`config.mk`:
```
export PLATFORM = asap7
export DESIGN_NAME = seq_operator_unit
export DESIGN_NICKNAME = d
export VERILOG_FILES = /design/src/rtl/seq_operator_unit.sv
export SDC_FILE = /design/constraint.sdc
export NUM_CORES = 1
export LEC_CHECK = 0
export ABC_AREA = 0
export BUFFER_PORTS_ARGS = -buffer_cell BUFx2_ASAP7_75t_R
export CAP_MARGIN = 20
export CORE_ASPECT_RATIO = 1.1
export CORE_MARGIN = 0.5
export CORE_UTILIZATION = 30
export CORNER = BC
export DETAILED_ROUTE_END_ITERATION = 16
export PLACE_DENSITY = 0.52
export SLEW_MARGIN = 25
export SYNTH_ARGS = -nofsm -noshare
export SYNTH_HDL_FRONTEND = slang
export SYNTH_SLANG_ARGS = --single-unit
export TNS_END_PERCENT = 1
```
`constraint.sdc`:
```
# times in ps, capacitances in fF
create_clock -name clk -period 520 [get_ports clk]
set_input_delay 52 -clock clk [delete_from_list [all_inputs] [get_ports clk]]
set_output_delay 52 -clock clk [all_outputs]
set_load 1 [all_outputs]
```
`src/rtl/seq_operator_unit.sv`:
```
// Clocked operator engine: valid/ready request in, registered result out; DIV/MOD via iterative restoring divider.
// Optional macro SIGNED_OPS_EN adds the signed_mode port for two's-complement arithmetic.
module seq_operator_unit #(
    parameter int WIDTH = 8
) (
    input  logic                 clk,
    input  logic                 rst,
    input  logic                 in_valid,
    output logic                 in_ready,
    input  logic [3:0]           op,
    input  logic [WIDTH-1:0]     a,
    input  logic [WIDTH-1:0]     b,
    output logic                 out_valid,
    input  logic                 out_ready,
    output logic [2*WIDTH-1:0]   result,
    output logic                 err
`ifdef SIGNED_OPS_EN
    ,
    input  logic                 signed_mode
`endif
);

    localparam int RW = 2 * WIDTH;
    localparam int CW = (WIDTH > 2) ? $clog2(WIDTH) : 1;

    localparam logic [3:0] OP_MUL  = 4'd0;
    localparam logic [3:0] OP_DIV  = 4'd1;
    localparam logic [3:0] OP_ADD  = 4'd2;
    localparam logic [3:0] OP_SUB  = 4'd3;
    localparam logic [3:0] OP_MOD  = 4'd4;
    localparam logic [3:0] OP_LNOT = 4'd5;
    localparam logic [3:0] OP_LAND = 4'd6;
    localparam logic [3:0] OP_LOR  = 4'd7;
    localparam logic [3:0] OP_LT   = 4'd8;
    localparam logic [3:0] OP_GT   = 4'd9;
    localparam logic [3:0] OP_EQ   = 4'd10;
    localparam logic [3:0] OP_BNOT = 4'd11;
    localparam logic [3:0] OP_XRED = 4'd12;
    localparam logic [3:0] OP_SEL  = 4'd13;

    typedef enum logic [1:0] {S_IDLE, S_DIV, S_DONE} state_t;

    state_t             r_state;
    logic               r_in_ready;
    logic               r_out_valid;
    logic [RW-1:0]      r_result;
    logic               r_err;
    logic [WIDTH-1:0]   r_rem;
    logic [WIDTH-1:0]   r_quo;
    logic [WIDTH-1:0]   r_b;
    logic [CW-1:0]      r_cnt;
    logic               r_is_mod;
    logic               r_sgn;
    logic               r_qneg;
    logic               r_rneg;

    logic               w_sgn;
    logic               w_accept;
    logic               w_is_divop;
    logic [RW-1:0]      w_ax;
    logic [RW-1:0]      w_bx;
    logic               w_lt;
    logic               w_gt;
    logic [RW-1:0]      w_res;
    logic               w_err;
    logic [WIDTH-1:0]   w_amag;
    logic [WIDTH-1:0]   w_bmag;
    logic [WIDTH:0]     w_trial;
    logic               w_ge;
    logic [WIDTH-1:0]   w_rem_next;
    logic [WIDTH-1:0]   w_quo_next;
    logic [WIDTH-1:0]   w_qval;
    logic [WIDTH-1:0]   w_rval;
    logic [WIDTH-1:0]   w_fin;
    logic [RW-1:0]      w_fin_ext;

`ifdef SIGNED_OPS_EN
    assign w_sgn = signed_mode;
`else
    assign w_sgn = 1'b0;
`endif

    assign in_ready  = r_in_ready;
    assign out_valid = r_out_valid;
    assign result    = r_result;
    assign err       = r_err;

    assign w_accept   = in_valid && r_in_ready;
    assign w_is_divop = ((op == OP_DIV) || (op == OP_MOD)) && (b != '0);

    // Extended operands: low 2*WIDTH bits of add/sub/mul are then correct for both signed and unsigned.
    assign w_ax = w_sgn ? {{WIDTH{a[WIDTH-1]}}, a} : {{WIDTH{1'b0}}, a};
    assign w_bx = w_sgn ? {{WIDTH{b[WIDTH-1]}}, b} : {{WIDTH{1'b0}}, b};
    assign w_lt = w_sgn ? ($signed(a) < $signed(b)) : (a < b);
    assign w_gt = w_sgn ? ($signed(a) > $signed(b)) : (a > b);

    always_comb begin
        w_res = '0;
        w_err = 1'b0;
        case (op)
            OP_MUL:  w_res = w_ax * w_bx;
            OP_DIV:  begin
                w_res = {{WIDTH{1'b0}}, {WIDTH{1'b1}}};
                w_err = 1'b1;
            end
            OP_ADD:  w_res = w_ax + w_bx;
            OP_SUB:  w_res = w_ax - w_bx;
            OP_MOD:  begin
                w_res = w_ax;
                w_err = 1'b1;
            end
            OP_LNOT: w_res[0] = (a == '0);
            OP_LAND: w_res[0] = (a != '0) && (b != '0);
            OP_LOR:  w_res[0] = (a != '0) || (b != '0);
            OP_LT:   w_res[0] = w_lt;
            OP_GT:   w_res[0] = w_gt;
            OP_EQ:   w_res[0] = (a == b);
            OP_BNOT: w_res = {{WIDTH{1'b0}}, ~b};
            OP_XRED: w_res[0] = ^b;
            OP_SEL:  w_res = (a != '0) ? RW'(1) : RW'(2);
            default: w_err = 1'b1;
        endcase
    end

    // Divider works on magnitudes; signs are reapplied on the final iteration.
    assign w_amag = (w_sgn && a[WIDTH-1]) ? -a : a;
    assign w_bmag = (w_sgn && b[WIDTH-1]) ? -b : b;

    assign w_trial    = {r_rem, r_quo[WIDTH-1]};
    assign w_ge       = (w_trial >= {1'b0, r_b});
    assign w_rem_next = w_ge ? (w_trial[WIDTH-1:0] - r_b) : w_trial[WIDTH-1:0];
    assign w_quo_next = {r_quo[WIDTH-2:0], w_ge};

    assign w_qval    = r_qneg ? -w_quo_next : w_quo_next;
    assign w_rval    = r_rneg ? -w_rem_next : w_rem_next;
    assign w_fin     = r_is_mod ? w_rval : w_qval;
    assign w_fin_ext = r_sgn ? {{WIDTH{w_fin[WIDTH-1]}}, w_fin} : {{WIDTH{1'b0}}, w_fin};

    always_ff @(posedge clk) begin
        if (rst) begin
            r_state     <= S_IDLE;
            r_in_ready  <= 1'b1;
            r_out_valid <= 1'b0;
            r_result    <= '0;
            r_err       <= 1'b0;
            r_rem       <= '0;
            r_quo       <= '0;
            r_b         <= '0;
            r_cnt       <= '0;
            r_is_mod    <= 1'b0;
            r_sgn       <= 1'b0;
            r_qneg      <= 1'b0;
            r_rneg      <= 1'b0;
        end else begin
            case (r_state)
                S_IDLE: begin
                    if (w_accept) begin
                        r_in_ready <= 1'b0;
                        if (w_is_divop) begin
                            r_state  <= S_DIV;
                            r_rem    <= '0;
                            r_quo    <= w_amag;
                            r_b      <= w_bmag;
                            r_cnt    <= '0;
                            r_is_mod <= (op == OP_MOD);
                            r_sgn    <= w_sgn;
                            r_qneg   <= w_sgn && (a[WIDTH-1] ^ b[WIDTH-1]);
                            r_rneg   <= w_sgn && a[WIDTH-1];
                        end else begin
                            r_state     <= S_DONE;
                            r_result    <= w_res;
                            r_err       <= w_err;
                            r_out_valid <= 1'b1;
                        end
                    end
                end
                S_DIV: begin
                    r_rem <= w_rem_next;
                    r_quo <= w_quo_next;
                    r_cnt <= r_cnt + 1'b1;
                    if (r_cnt == CW'(WIDTH - 1)) begin
                        r_state     <= S_DONE;
                        r_result    <= w_fin_ext;
                        r_err       <= 1'b0;
                        r_out_valid <= 1'b1;
                    end
                end
                S_DONE: begin
                    if (out_ready) begin
                        r_state     <= S_IDLE;
                        r_out_valid <= 1'b0;
                        r_in_ready  <= 1'b1;
                    end
                end
                default: begin
                    r_state     <= S_IDLE;
                    r_in_ready  <= 1'b1;
                    r_out_valid <= 1'b0;
                end
            endcase
        end
    end

endmodule
```
==> results.md, run 1 <==
* Reg2Reg Capture Point: result[5]$_SDFFE_PP0P_
* Req. time, crit path at 557 ps
* Worst Tran Pin Value at ~160 ps
* Clock transition at path regs at 21 ps
* First-pass DRT Iterations at 3
* Final TNS setup at 0 ps
* Post-DR wirelength/cell at approximately 2.2 um
* Compound-Gate Fraction of Synth Area at 22.8%
* Final setup fails at 0
* Setup crit start: a[5]
* CP max stage cell: FAx1
* Antenna cell count at 0
* Setup CP Type: in2reg
* Comb power frac at 66.2%
* Starting density of the core at 30.4%
* GRT Total Usage at 7.37%
* Die W at 17.1 um
* Post-synthesis xor/xnor area fraction at 12.8%
* Drt first-iter violations at 120
* Crit path top cell by count: FAx1
* WHS Endpoint: in_ready$_SDFFE_PP1P_
* FFs w/ async S/R, synth at 0%
* Vias in the first global route at 5424
* Inserted Clock Buffers at 5
* Post-CTS Resized at 0
* Sw Pwr at 284 uW
* Post-Place Setup Slack at 11.0 ps
* Die Y at roughly 19 um
* Post-DP HPWL at approximately 1500 um
* Seq/Total Area, Yosys at 16.8%
* Final Hold Viols at 0
* Sequential Area at 14.3 um2
* Delay-heaviest family, CP: adder cells
* Largest fanout on the critical path at 7
* CTS tree: done
* Post-Layout Cell Count at roughly 870
* Grt ovf at 0
* Sequential share of power at 21.5%
* Largest net degree at the start of global routing at 32
* Startpoint types: input pin
* Net count, final at 804
* Share of cells above drive strength 1 at 41.9%
* Syn avg cell area at 0.119 um2
* Rel. slew slack at 51.1%
* Crit end category: register
* Routed via count at 5958
* Worst r2r src: r_b[0]$_SDFFE_PP0P_
* Synthesized net count at 785
* Wl on M2 at 794 um
* Hold Path Cell Cnt at 4
* Syn-to-layout area delta at 7.00%
* Post-DR vias/cell at 6.89
* Ports at 43
* Critical path buffers and inverters at 4
* R2R depth at 19
* Adder-cell share of the synthesized area at approximately 15%
* Max-Cap Viols at 0
* Synthesis Warnings at 1
* Clock Power Share at around 12%
* Placed cell area at 90.3 um2
* Top_reg_cell synth: DFFHQNx1
* HP Class: in2reg
* DRC at 0
* Post-CTS Setup Bufs at 0
* Fillers at about 1400
* Arrival @ worst endpoint at ~490 ps
* Antenna-violating nets left at 0
* Status: complete, no violations
* Clock Skew at 3.63 ps
* Area fraction in and, or, nand and nor cells after synthesis at 22.6%
* Core ar. at 281 um2
* Clock sink total at 49
* Hold Crit Start: out_ready
* Die ar. at 319 um2
* Synth cell types at 39
* Worst ir drop on vdd at 2.25 mV
* Slowest Stage Delay on Critical Path at approximately 64 ps
* Netlist Area Pre-Place at 85.2 um2
* Max-slew violations at 0
* Fin area at 91.2 um2
* Achievable Freq at 2190 MHz
* Pwr per Cell Area at 7920 nW/um2
* Post-Synthesis Cells at about 720
* FP Rows at 65
* R2r setup slk at between 90 and 100 ps
* Largest family of logic cells by synthesized area: compound AO/OA/AOI/OAI gates
* Worst-skew pair later-pin latency at 45 ps
* GP Congestion at 0.568
* CTS Buffer Depth at 2
* Root buf cell: BUFx4
* Hold WS at 34.3 ps
* H-tree depth at 2
* Final WL at 1910 um
* Inst Count DP at between 800 and 900
* Port bufs at 42
* CP cell instances: BUFx2 > AND2x2 > FAx1 > INVx1 > FAx1 > INVx1 > FAx1 > INVx1 > FAx1 > XNOR2x2 > AOI211x1 > AO221x1 > AND3x1 > MAJx2 > AO22x1 > XOR2x2 > AO32x1
* Synthesis-stage register bit count at roughly 50
* M3 WL at 1000 um
* RSZ-0062 raised after global routing: false
* Int Pwr at between 400 and 500 uW
* M4 wire length at 74 um
* Period utilization at 87.9%
* Post-CTS Hold Buffers at 0
* Sw Ratio at slightly below 40%
* Lkg Pwr at 0.0632 uW
* Slack of the critical path at roughly 63 ps
* First-pass GRT wire length at 2920 um
* Period minus WS final at 457 ps
* Multi-input logic area at 62.3 um2
-- per-stage QoR --
step / util (%) / power (uW)
floorplan: - / 591
global placement: 32.2 / 641
detailed placement: 32.2 / 642
CTS: 32.5 / 726
global route: 32.5 / 748
finish: 32.5 / 722
-- layout by cell type (no fill, tap or decap), types with 12 or more instances in the layout --
cell type  netlist  routed
OA211x2         26      26
AND3x1          20      20
XNOR2x2         55      55
FAx1            46      46
MAJx2           25      25
NOR2x1          19      19
XOR2x2          13      13
OA21x2          24      24
AOI211x1        12      12
AO21x1          27      27
OAI22x1         13      13
AND2x2          70      70
DFFHQNx1        49      49
NAND2x1         66      66
INVx1          105     105
BUFx2           42      42
-- layer usage --
layer | global-route usage, % | share of wire (%) | vias to the layer above
M7 | 0 | 0 | -
M6 | 0 | 0 | 0
M5 | 1.22 | 1.9 | 0
M4 | 0.726 | 3.9 | 35
M3 | 15.9 | 53 | 215
M2 | 17.6 | 42 | 3405
M1 | - | - | 2303
-- cells by family (layout without fill, tap and decap cells) --
group	after synthesis	after routing
DFF	49	49
buffers and inverters	156	176
xor gates and xnor gates	68	68
and+or+nand+nor	215	215
adders and majority gates	71	71
AOI/OAI and AO/OA	156	156
-- layout make-up --
| type | instances | area share (%) |
|---|---|---|
| clock buffers | 6 | 0.815 |
| clock inverters | 2 | 0.160 |
| inverters | 107 | 5.18 |
| multi-input cells | 510 | 68.3 |
| flip-flops and latches | 49 | 15.7 |
| well taps | 130 | 4.16 |
| repair buffers | 61 | 5.69 |
-- sequential cells by signal, summed over array words and instances, names as in the netlist --
| signal | count |
|---|---|
| r_rem | 8 |
| r_state | 2 |
| r_cnt | 3 |
| r_is_mod | 1 |
| r_b | 8 |
| in_ready | 1 |
| result | 16 |
| out_valid | 1 |
| err | 1 |
| r_quo | 8 |
-- cell usage after synthesis, types with 2 or more instances --
library cell / instances / share of area (%)
BUFx2: 42 / 3.6
NOR2x1: 19 / 2.0
OA211x2: 26 / 3.6
AO22x1: 5 / 0.77
OA222x2: 6 / 1.2
BUFx3: 3 / 0.31
AO221x1: 8 / 1.4
OR3x1: 11 / 1.1
DFFHQNx1: 49 / 17
AOI211x1: 12 / 2.5
OR4x1: 5 / 0.60
OA31x2: 3 / 0.77
AND2x2: 70 / 7.2
OR5x1: 2 / 0.27
AOI22x1: 3 / 0.51
BUFx6f: 4 / 0.68
MAJx2: 25 / 3.8
XOR2x2: 13 / 2.4
INVx1: 105 / 5.4
AND3x1: 20 / 2.1
AOI21x1: 9 / 1.2
FAx1: 46 / 11
OAI22x1: 13 / 2.2
AO21x1: 27 / 2.8
OA22x2: 3 / 0.51
AO32x1: 6 / 0.82
AND4x1: 11 / 1.3
XNOR2x2: 55 / 10
OA21x2: 24 / 2.9
OAI21x1: 9 / 1.2
NAND2x1: 66 / 6.8
OR2x2: 8 / 0.82
-- power groups by stage --
stage | Combinational [uW] | Sequential (uW) | Clock [uW]
floorplan | 431 | 159 | 0
global placement | 480 | 161 | 0
detailed placement | 481 | 161 | 0
CTS | 481 | 156 | 89.4
global route | 500 | 156 | 92.9
finish | 478 | 156 | 88.7
-- how the worst max path moves through the flow --
stage,slack [ps],to,depth (start not counted)
global placement,15,result[15]$_SDFFE_PP0P_,17
global route,46,result[14]$_SDFFE_PP0P_,17
floorplan,14,result[14]$_SDFFE_PP0P_,18
finish,63,result[14]$_SDFFE_PP0P_,17
CTS,63,result[14]$_SDFFE_PP0P_,17
detailed placement,11,result[14]$_SDFFE_PP0P_,17
-- tightest hold or removal path, cell delays in order --
cell and delay (ps):
BUFx2 11, INVx1 7, AO32x1 17, NAND2x1 5
Power figures use the tool's default switching activity.
==> inputs of run 2 (changes only) <==
--- a/config.mk
+++ b/config.mk
@@ -14,6 +14,7 @@
 export CORNER = BC
 export DETAILED_ROUTE_END_ITERATION = 16
 export PLACE_DENSITY = 0.52
+export RECOVER_POWER = 50
 export SLEW_MARGIN = 25
 export SYNTH_ARGS = -nofsm -noshare
 export SYNTH_HDL_FRONTEND = slang
==> run 2 against run 1 <==
Hold slack unchanged. Fmax unchanged. Global-route usage unchanged. Worst setup slack unchanged. Die area unchanged. Power about the same. Combinational power about the same. Non-clock buffer count unchanged. Clock skew unchanged. Sequential cell count unchanged. Critical path type unchanged. Critical endpoint unchanged.
==> results.md, run 2 (synthesis gave the netlist of run 1 again) <==
* Period minus WS final at 457 ps (unchanged)
* Worst Tran Pin Value at 156 ps (unchanged)
* Crit path top cell by count: FAx1
* Slowest Stage Delay on Critical Path at 64 ps (about the same)
* Hold Crit Start: out_ready
* Net count, final at 804 (unchanged)
* Share of cells above drive strength 1 at 41.9% (unchanged)
* Clock Skew at 3.63 ps (unchanged)
* Routed via count at 5958 (unchanged)
* Commonest non-fill, non-tap cell in the layout: INVx1
* Drt first-iter violations at 120 (unchanged)
* Syn-to-layout area delta at 6.91% (about the same)
* R2R depth at 19 (unchanged)
* CP cell instances: BUFx2 > AND2x2 > FAx1 > INVx1 > FAx1 > INVx1 > FAx1 > INVx1 > FAx1 > XNOR2x2 > AOI211x1 > AO221x1 > AND3x1 > MAJx2 > AO22x1 > XOR2x2 > AO32x1
* WHS Endpoint: in_ready$_SDFFE_PP1P_
* RSZ-0062 raised after global routing: false
* M3 global-route usage at 15.9% (unchanged)
* H-tree depth at 2 (unchanged)
* Setup CP Type: in2reg
* Clock sink total at 49 (unchanged)
* Routing usage on M4 at 0.726% (unchanged)
* Largest register FFs at 16 (unchanged)
* M2 usage at 17.6% (unchanged)
* Final Hold Viols at 0 (unchanged)
* Post-DR vias/cell at 6.89 (unchanged)
* Post-DR wirelength/cell at 2.20 um (unchanged)
* Lkg Pwr at 0.0631 uW (-0.14%)
* First-pass DRT Iterations at 3 (unchanged)
* Status: complete, no violations
* Worst r2r src: r_b[0]$_SDFFE_PP0P_
* Pwr per Cell Area at 7920 nW/um2 (about the same)
* Core ar. at 281 um2 (unchanged)
* Placed cell area at 90.3 um2 (unchanged)
* FP Rows at 65 (unchanged)
* Antenna cell count at 0 (unchanged)
* Most Crowded Layer GR: M2
* Period utilization at 87.9% (unchanged)
* Hold Path Cell Cnt at 4 (unchanged)
* Largest net degree at the start of global routing at 32 (unchanged)
* Antenna-violating nets left at 0 (unchanged)
* Reg2Reg Capture Point: result[5]$_SDFFE_PP0P_
* Arrival @ worst endpoint at 494 ps (about the same)
* Vias in the first global route at 5424 (unchanged)
* R2r setup slk at 99 ps (about the same)
* Post-CTS Hold Buffers at 0 (unchanged)
* Critical path buffers and inverters at 4 (unchanged)
* Delay-heaviest family, CP: adder cells
* Max-Cap Viols at 0 (unchanged)
* Clock transition at path regs at 21 ps (about the same)
* First-pass GRT wire length at 2920 um (unchanged)
* Root buf cell: BUFx4
* Final TNS setup at 0 ps (unchanged)
* Starting density of the core at 30.4% (unchanged)
* Post-CTS Setup Bufs at 0 (unchanged)
* DRC at 0 (unchanged)
* Startpoint types: input pin
* Die Y at 18.7 um (unchanged)
* Achievable Freq at 2190 MHz (unchanged)
* Max-slew violations at 0 (unchanged)
* Die W at 17.1 um (unchanged)
* Final WL at 1910 um (unchanged)
* Crit end category: register
* GP Congestion at 0.568 (unchanged)
* Fin area at 91.1 um2 (about the same)
* CTS tree: done
* Fillers at 1393 (unchanged)
* Die ar. at 319 um2 (unchanged)
* Post-DP HPWL at 1540 um (unchanged)
* Commonest cells after routing, fill and taps aside: 105 x INVx1, 70 x AND2x2, 66 x NAND2x1
* GRT Total Usage at 7.37% (unchanged)
* HP Class: in2reg
* Port bufs at 42 (unchanged)
* Ports at 43 (unchanged)
* Grt ovf at 0 (unchanged)
* Post-CTS Resized at 0 (unchanged)
* Hold WS at 34.3 ps (unchanged)
* Final setup fails at 0 (unchanged)
* CTS Buffer Depth at 2 (unchanged)
* Worst ir drop on vdd at 2.26 mV (about the same)
* Worst-skew pair later-pin latency at 45 ps (about the same)
* Total Power at 722 uW (about the same)
* CP max stage cell: FAx1
* Rel. slew slack at 51.1% (unchanged)
* Largest fanout on the critical path at 7 (unchanged)
* Req. time, crit path at 557 ps (about the same)
* Inserted Clock Buffers at 5 (unchanged)
-- run 2: changes by cell type in the layout (fill, tap and decap cells not counted) --
cell	previous run	this run
BUFx6f	8	7
BUFx2	42	43
-- run 2: how the worst max path moves through the flow --
stage / depth (start not counted) / startpoint / slack, ps / to
6_report: 17 / a[5] / 63 / result[14]$_SDFFE_PP0P_
5_1_grt: 17 / a[5] / 46 / result[14]$_SDFFE_PP0P_
4_1_cts: 17 / a[4] / 63 / result[14]$_SDFFE_PP0P_
3_5_place_dp: 17 / a[4] / 11 / result[14]$_SDFFE_PP0P_
3_3_place_gp: 17 / b[2] / 15 / result[15]$_SDFFE_PP0P_
2_1_floorplan: 18 / a[3] / 14 / result[14]$_SDFFE_PP0P_
-- run 2: metal layers --
metal / part of all wire [%] / wire [um]
M5: 1.9 / 36
M7: 0 / 0
M6: 0 / 0
M3: 53 / 1000
M4: 3.8 / 73
M2: 42 / 794
-- run 2: final cells by class --
type / count / area, um2 / share of cell area [%]
clock buffers: 6 / 0.744 / 0.816
well taps: 130 / 3.79 / 4.16
clock inverters: 2 / 0.146 / 0.160
inverters: 107 / 4.72 / 5.18
multi-input cells: 510 / 62.3 / 68.4
flip-flops and latches: 49 / 14.3 / 15.7
repair buffers: 61 / 5.12 / 5.62
-- run 2: worst min-delay path, delay by kind of cell --
family / cells / cell delay, ps
AOI/OAI and AO/OA: 1 / 17
and+or+nand+nor: 1 / 5
buffers and inverters: 2 / 18
-- run 2: power breakdown --
group | switching (uW) | internal [uW]
combinational | 228 | 250
clock | 50.4 | 38.3
sequential | 5.51 | 150
total | 284 | 438
-- run 2: metrics by stage --
stage | util (%) | std cells | setup WS, ps
after floorplan | - | 715 | 14.5
after global placement | 32.2 | 857 | 14.6
after detailed placement | 32.2 | 857 | 11.0
after CTS | 32.5 | 865 | 62.6
after global routing | 32.5 | 865 | 45.8
final | 32.5 | 865 | 63.0
==> inputs of run 3 (changes only) <==
--- a/config.mk
+++ b/config.mk
@@ -6,14 +6,14 @@
 export NUM_CORES = 1
 export LEC_CHECK = 0
 export ABC_AREA = 0
-export BUFFER_PORTS_ARGS = -buffer_cell BUFx2_ASAP7_75t_R
-export CAP_MARGIN = 20
+export CAP_MARGIN = 15
 export CORE_ASPECT_RATIO = 1.1
 export CORE_MARGIN = 0.5
 export CORE_UTILIZATION = 30
 export CORNER = BC
 export DETAILED_ROUTE_END_ITERATION = 16
-export PLACE_DENSITY = 0.52
+export DONT_BUFFER_PORTS = 1
+export PLACE_DENSITY = 0.51
 export RECOVER_POWER = 50
 export SLEW_MARGIN = 25
 export SYNTH_ARGS = -nofsm -noshare
==> constraint.sdc (replaced) <==
# times in ps, capacitances in fF
create_clock -name clk -period 370 [get_ports clk]
set_input_delay 37 -clock clk [delete_from_list [all_inputs] [get_ports clk]]
set_output_delay 37 -clock clk [all_outputs]
set_load 1 [all_outputs]
==> run 3 against run 2 <==
The flow now finishes with violations (setup timing). Count of clock-buffer cells in the layout up 1. First-iteration DRC count up 10%. Power increased by 49%. Critical path depth down 1. Combinational power up 55%. Core utilization increased by 0.25 points. Wire length increased by 2.0%. Global-route usage rose by 0.22 points. Largest cell class unchanged. Largest power group unchanged. Highest routed layer unchanged.
==> results.md, run 3 (synthesis gave the netlist of run 1 again) <==
* Status: complete, but fails checks
* Failing checks: setup timing
* CTS tree: done
* Inst Count DP at 849 (-0.93%)
* HP Class: in2reg
* Sequential Area at 14.3 um2 (unchanged)
* Ports at 43 (unchanged)
* Period minus WS final at 385 ps
* Worst ir drop on vdd at 3.85 mV (+71%)
* GRT Total Usage at 7.59% (+0.22 points)
* Largest fanout on the critical path at 14 (+7)
* Lkg Pwr at 0.0653 uW (+3.4%)
* Sw Ratio at 37.0% (-2.3 points)
* Routed via count at 6024 (+1.1%)
* M3 WL at 1040 um (+3.5%)
* Int Pwr at 678 uW (+55%)
* R2R depth at 19 (unchanged)
* Starting density of the core at 30.4% (unchanged)
* Antenna-violating nets left at 0 (unchanged)
* Die ar. at 319 um2 (unchanged)
* Antenna cell count at 0 (unchanged)
* Die Y at 18.7 um (unchanged)
* Clock transition at path regs at 22 ps (about the same)
* Max-Cap Viols at 0 (unchanged)
* Clock Skew at 3.90 ps (+0.272 ps)
* Inserted Clock Buffers at 5 (unchanged)
* Multi-input logic area at 62.8 um2 (+0.80%)
* Post-DP HPWL at 1530 um (-0.48%)
* RSZ-0062 raised after global routing: true
* First-pass GRT wire length at 3010 um (+2.9%)
* Post-DR vias/cell at 6.96 (+1.1%)
* Fillers at 1378 (-1.1%)
* Commonest cells after routing, fill and taps aside: 104 x INVx1, 65 x AND2x2, 65 x NAND2x1
* Clock Power Share at 11.1% (-1.2 points)
* Share of cells above drive strength 1 at 42.6% (+0.68 points)
* GP Congestion at 0.564 (-0.56%)
* Drt first-iter violations at 132 (+10%)
* Pwr per Cell Area at 11700 nW/um2 (+48%)
* M4 wire length at 109 um (+49%)
* Period utilization at 104%
* Worst Tran Pin Value at 157 ps (+1.09 ps)
* Setup CP Type: in2reg
* CTS Buffer Depth at 2 (unchanged)
* H-tree depth at 2 (unchanged)
* Achievable Freq at 2600 MHz
* Rel. slew slack at 50.8% (-0.34 points)
* Largest net degree at the start of global routing at 32 (unchanged)
* Comb power frac at 68.6% (+2.4 points)
* Wl on M2 at 762 um (-4.0%)
* Commonest non-fill, non-tap cell in the layout: INVx1
* Post-DR wirelength/cell at 2.25 um (+2.0%)
* Worst-skew pair later-pin latency at 45 ps (about the same)
* FP Rows at 65 (unchanged)
* Die W at 17.1 um (unchanged)
* Clock sink total at 49 (unchanged)
* Vias in the first global route at 5621 (+3.6%)
* Root buf cell: BUFx4
* Req. time, crit path at 406 ps (-151 ps)
* Net count, final at 804 (unchanged)
* Sequential share of power at 20.3% (-1.2 points)
* Post-layout util at 32.7% (+0.25 points)
* Sw Pwr at 398 uW (+40%)
* Slack of the critical path at -15.2 ps (-78.1 ps)
* First-pass DRT Iterations at 4 (+1)
* Arrival @ worst endpoint at 421 ps (-73 ps)
* Grt ovf at 0 (unchanged)
* Hold Path Cell Cnt at 1 (-3)
* Syn-to-layout area delta at 7.73%
* Post-Layout Cell Count at 865 (unchanged)
* Final WL at 1950 um (+2.0%)
* Final Hold Viols at 0 (unchanged)
* Crit end category: register
* Largest register FFs at 16 (unchanged)
* Port bufs at 0 (-100%)
* DRC at 0 (unchanged)
* Core ar. at 281 um2 (unchanged)
* Max-slew violations at 0 (unchanged)
* Final setup fails at 6 (+6)
* Startpoint types: input pin
==> run 3: cell count changes in the layout (fill, tap and decap cells not counted), sizes merged <==
cell  delta
INV      -1
BUF      +1
==> run 3: metal layers <==
metal | up-vias | share of wire, % | global-route usage, %
M1 | 2301 | - | -
M2 | 3433 | 39 | 17.4
M3 | 256 | 53 | 16.8
M4 | 34 | 5.6 | 1.01
M5 | 0 | 1.9 | 1.20
M6 | 0 | 0 | 0
M7 | - | 0 | 0
==> run 3: layout make-up <==
class / count / share of cell area [%]
Clock buffer: 7 / 0.810
Timing Repair Buffer: 61 / 5.81
Tap cell: 130 / 4.13
Clock inverter: 1 / 0.127
Sequential cell: 49 / 15.6
Multi-Input combinational cell: 510 / 68.4
Inverter: 107 / 5.16
==> run 3: final timing paths <==
path                    startpoint                       to  slack [ps]
max                           a[5]  result[14]$_SDFFE_PP0P_         -15
min                           b[4]      r_b[4]$_SDFFE_PP0P_           2
max reg2reg    r_b[0]$_SDFFE_PP0P_   result[5]$_SDFFE_PP0P_          -1
min reg2reg  r_quo[4]$_SDFFE_PP0P_    r_quo[4]$_SDFFE_PP0P_          43
==> run 3: worst max-delay path, stage by stage <==
cell	delay, ps
NAND2x1	14
FAx1	48
FAx1	37
INVx1	15
FAx1	35
INVx1	15
FAx1	42
BUFx3	20
NOR2x1	9
MAJx2	23
AO221x1	24
AND3x4	20
MAJx2	18
AO22x2	19
XOR2x2	23
AO32x1	17
==> run 3: per-stage QoR <==
step           hold slack [ps]  power, uW  cell area (um2)  setup WS, ps  TNS [ps]
2_1_floorplan             40.0        838             86.7         -89.9      -685
3_3_place_gp              34.9        948             90.1         -68.5      -496
3_5_place_dp              36.1        948             90.1         -72.6      -526
4_1_cts                  0.514       1080             91.7         -14.5     -29.1
5_1_grt                  0.377       1120             91.8         -27.0      -159
6_report                  1.82       1080             91.8         -15.2     -38.5
==> run 3: power by group through the flow <==
stage	clock, uW	combinational (uW)	sequential (uW)
2_1_floorplan	0	614	224
3_3_place_gp	0	721	227
3_5_place_dp	0	721	227
4_1_cts	122	744	218
5_1_grt	126	771	219
6_report	119	739	218
==> run 3: timing repair <==
item                       4_1_cts  5_1_grt
hold endpoints to repair        20        1
pin swaps                       28       16
setup endpoints to repair        7       12
hold buffers                     3        1
setup buffers                    4        0
gates resized for setup          4        3
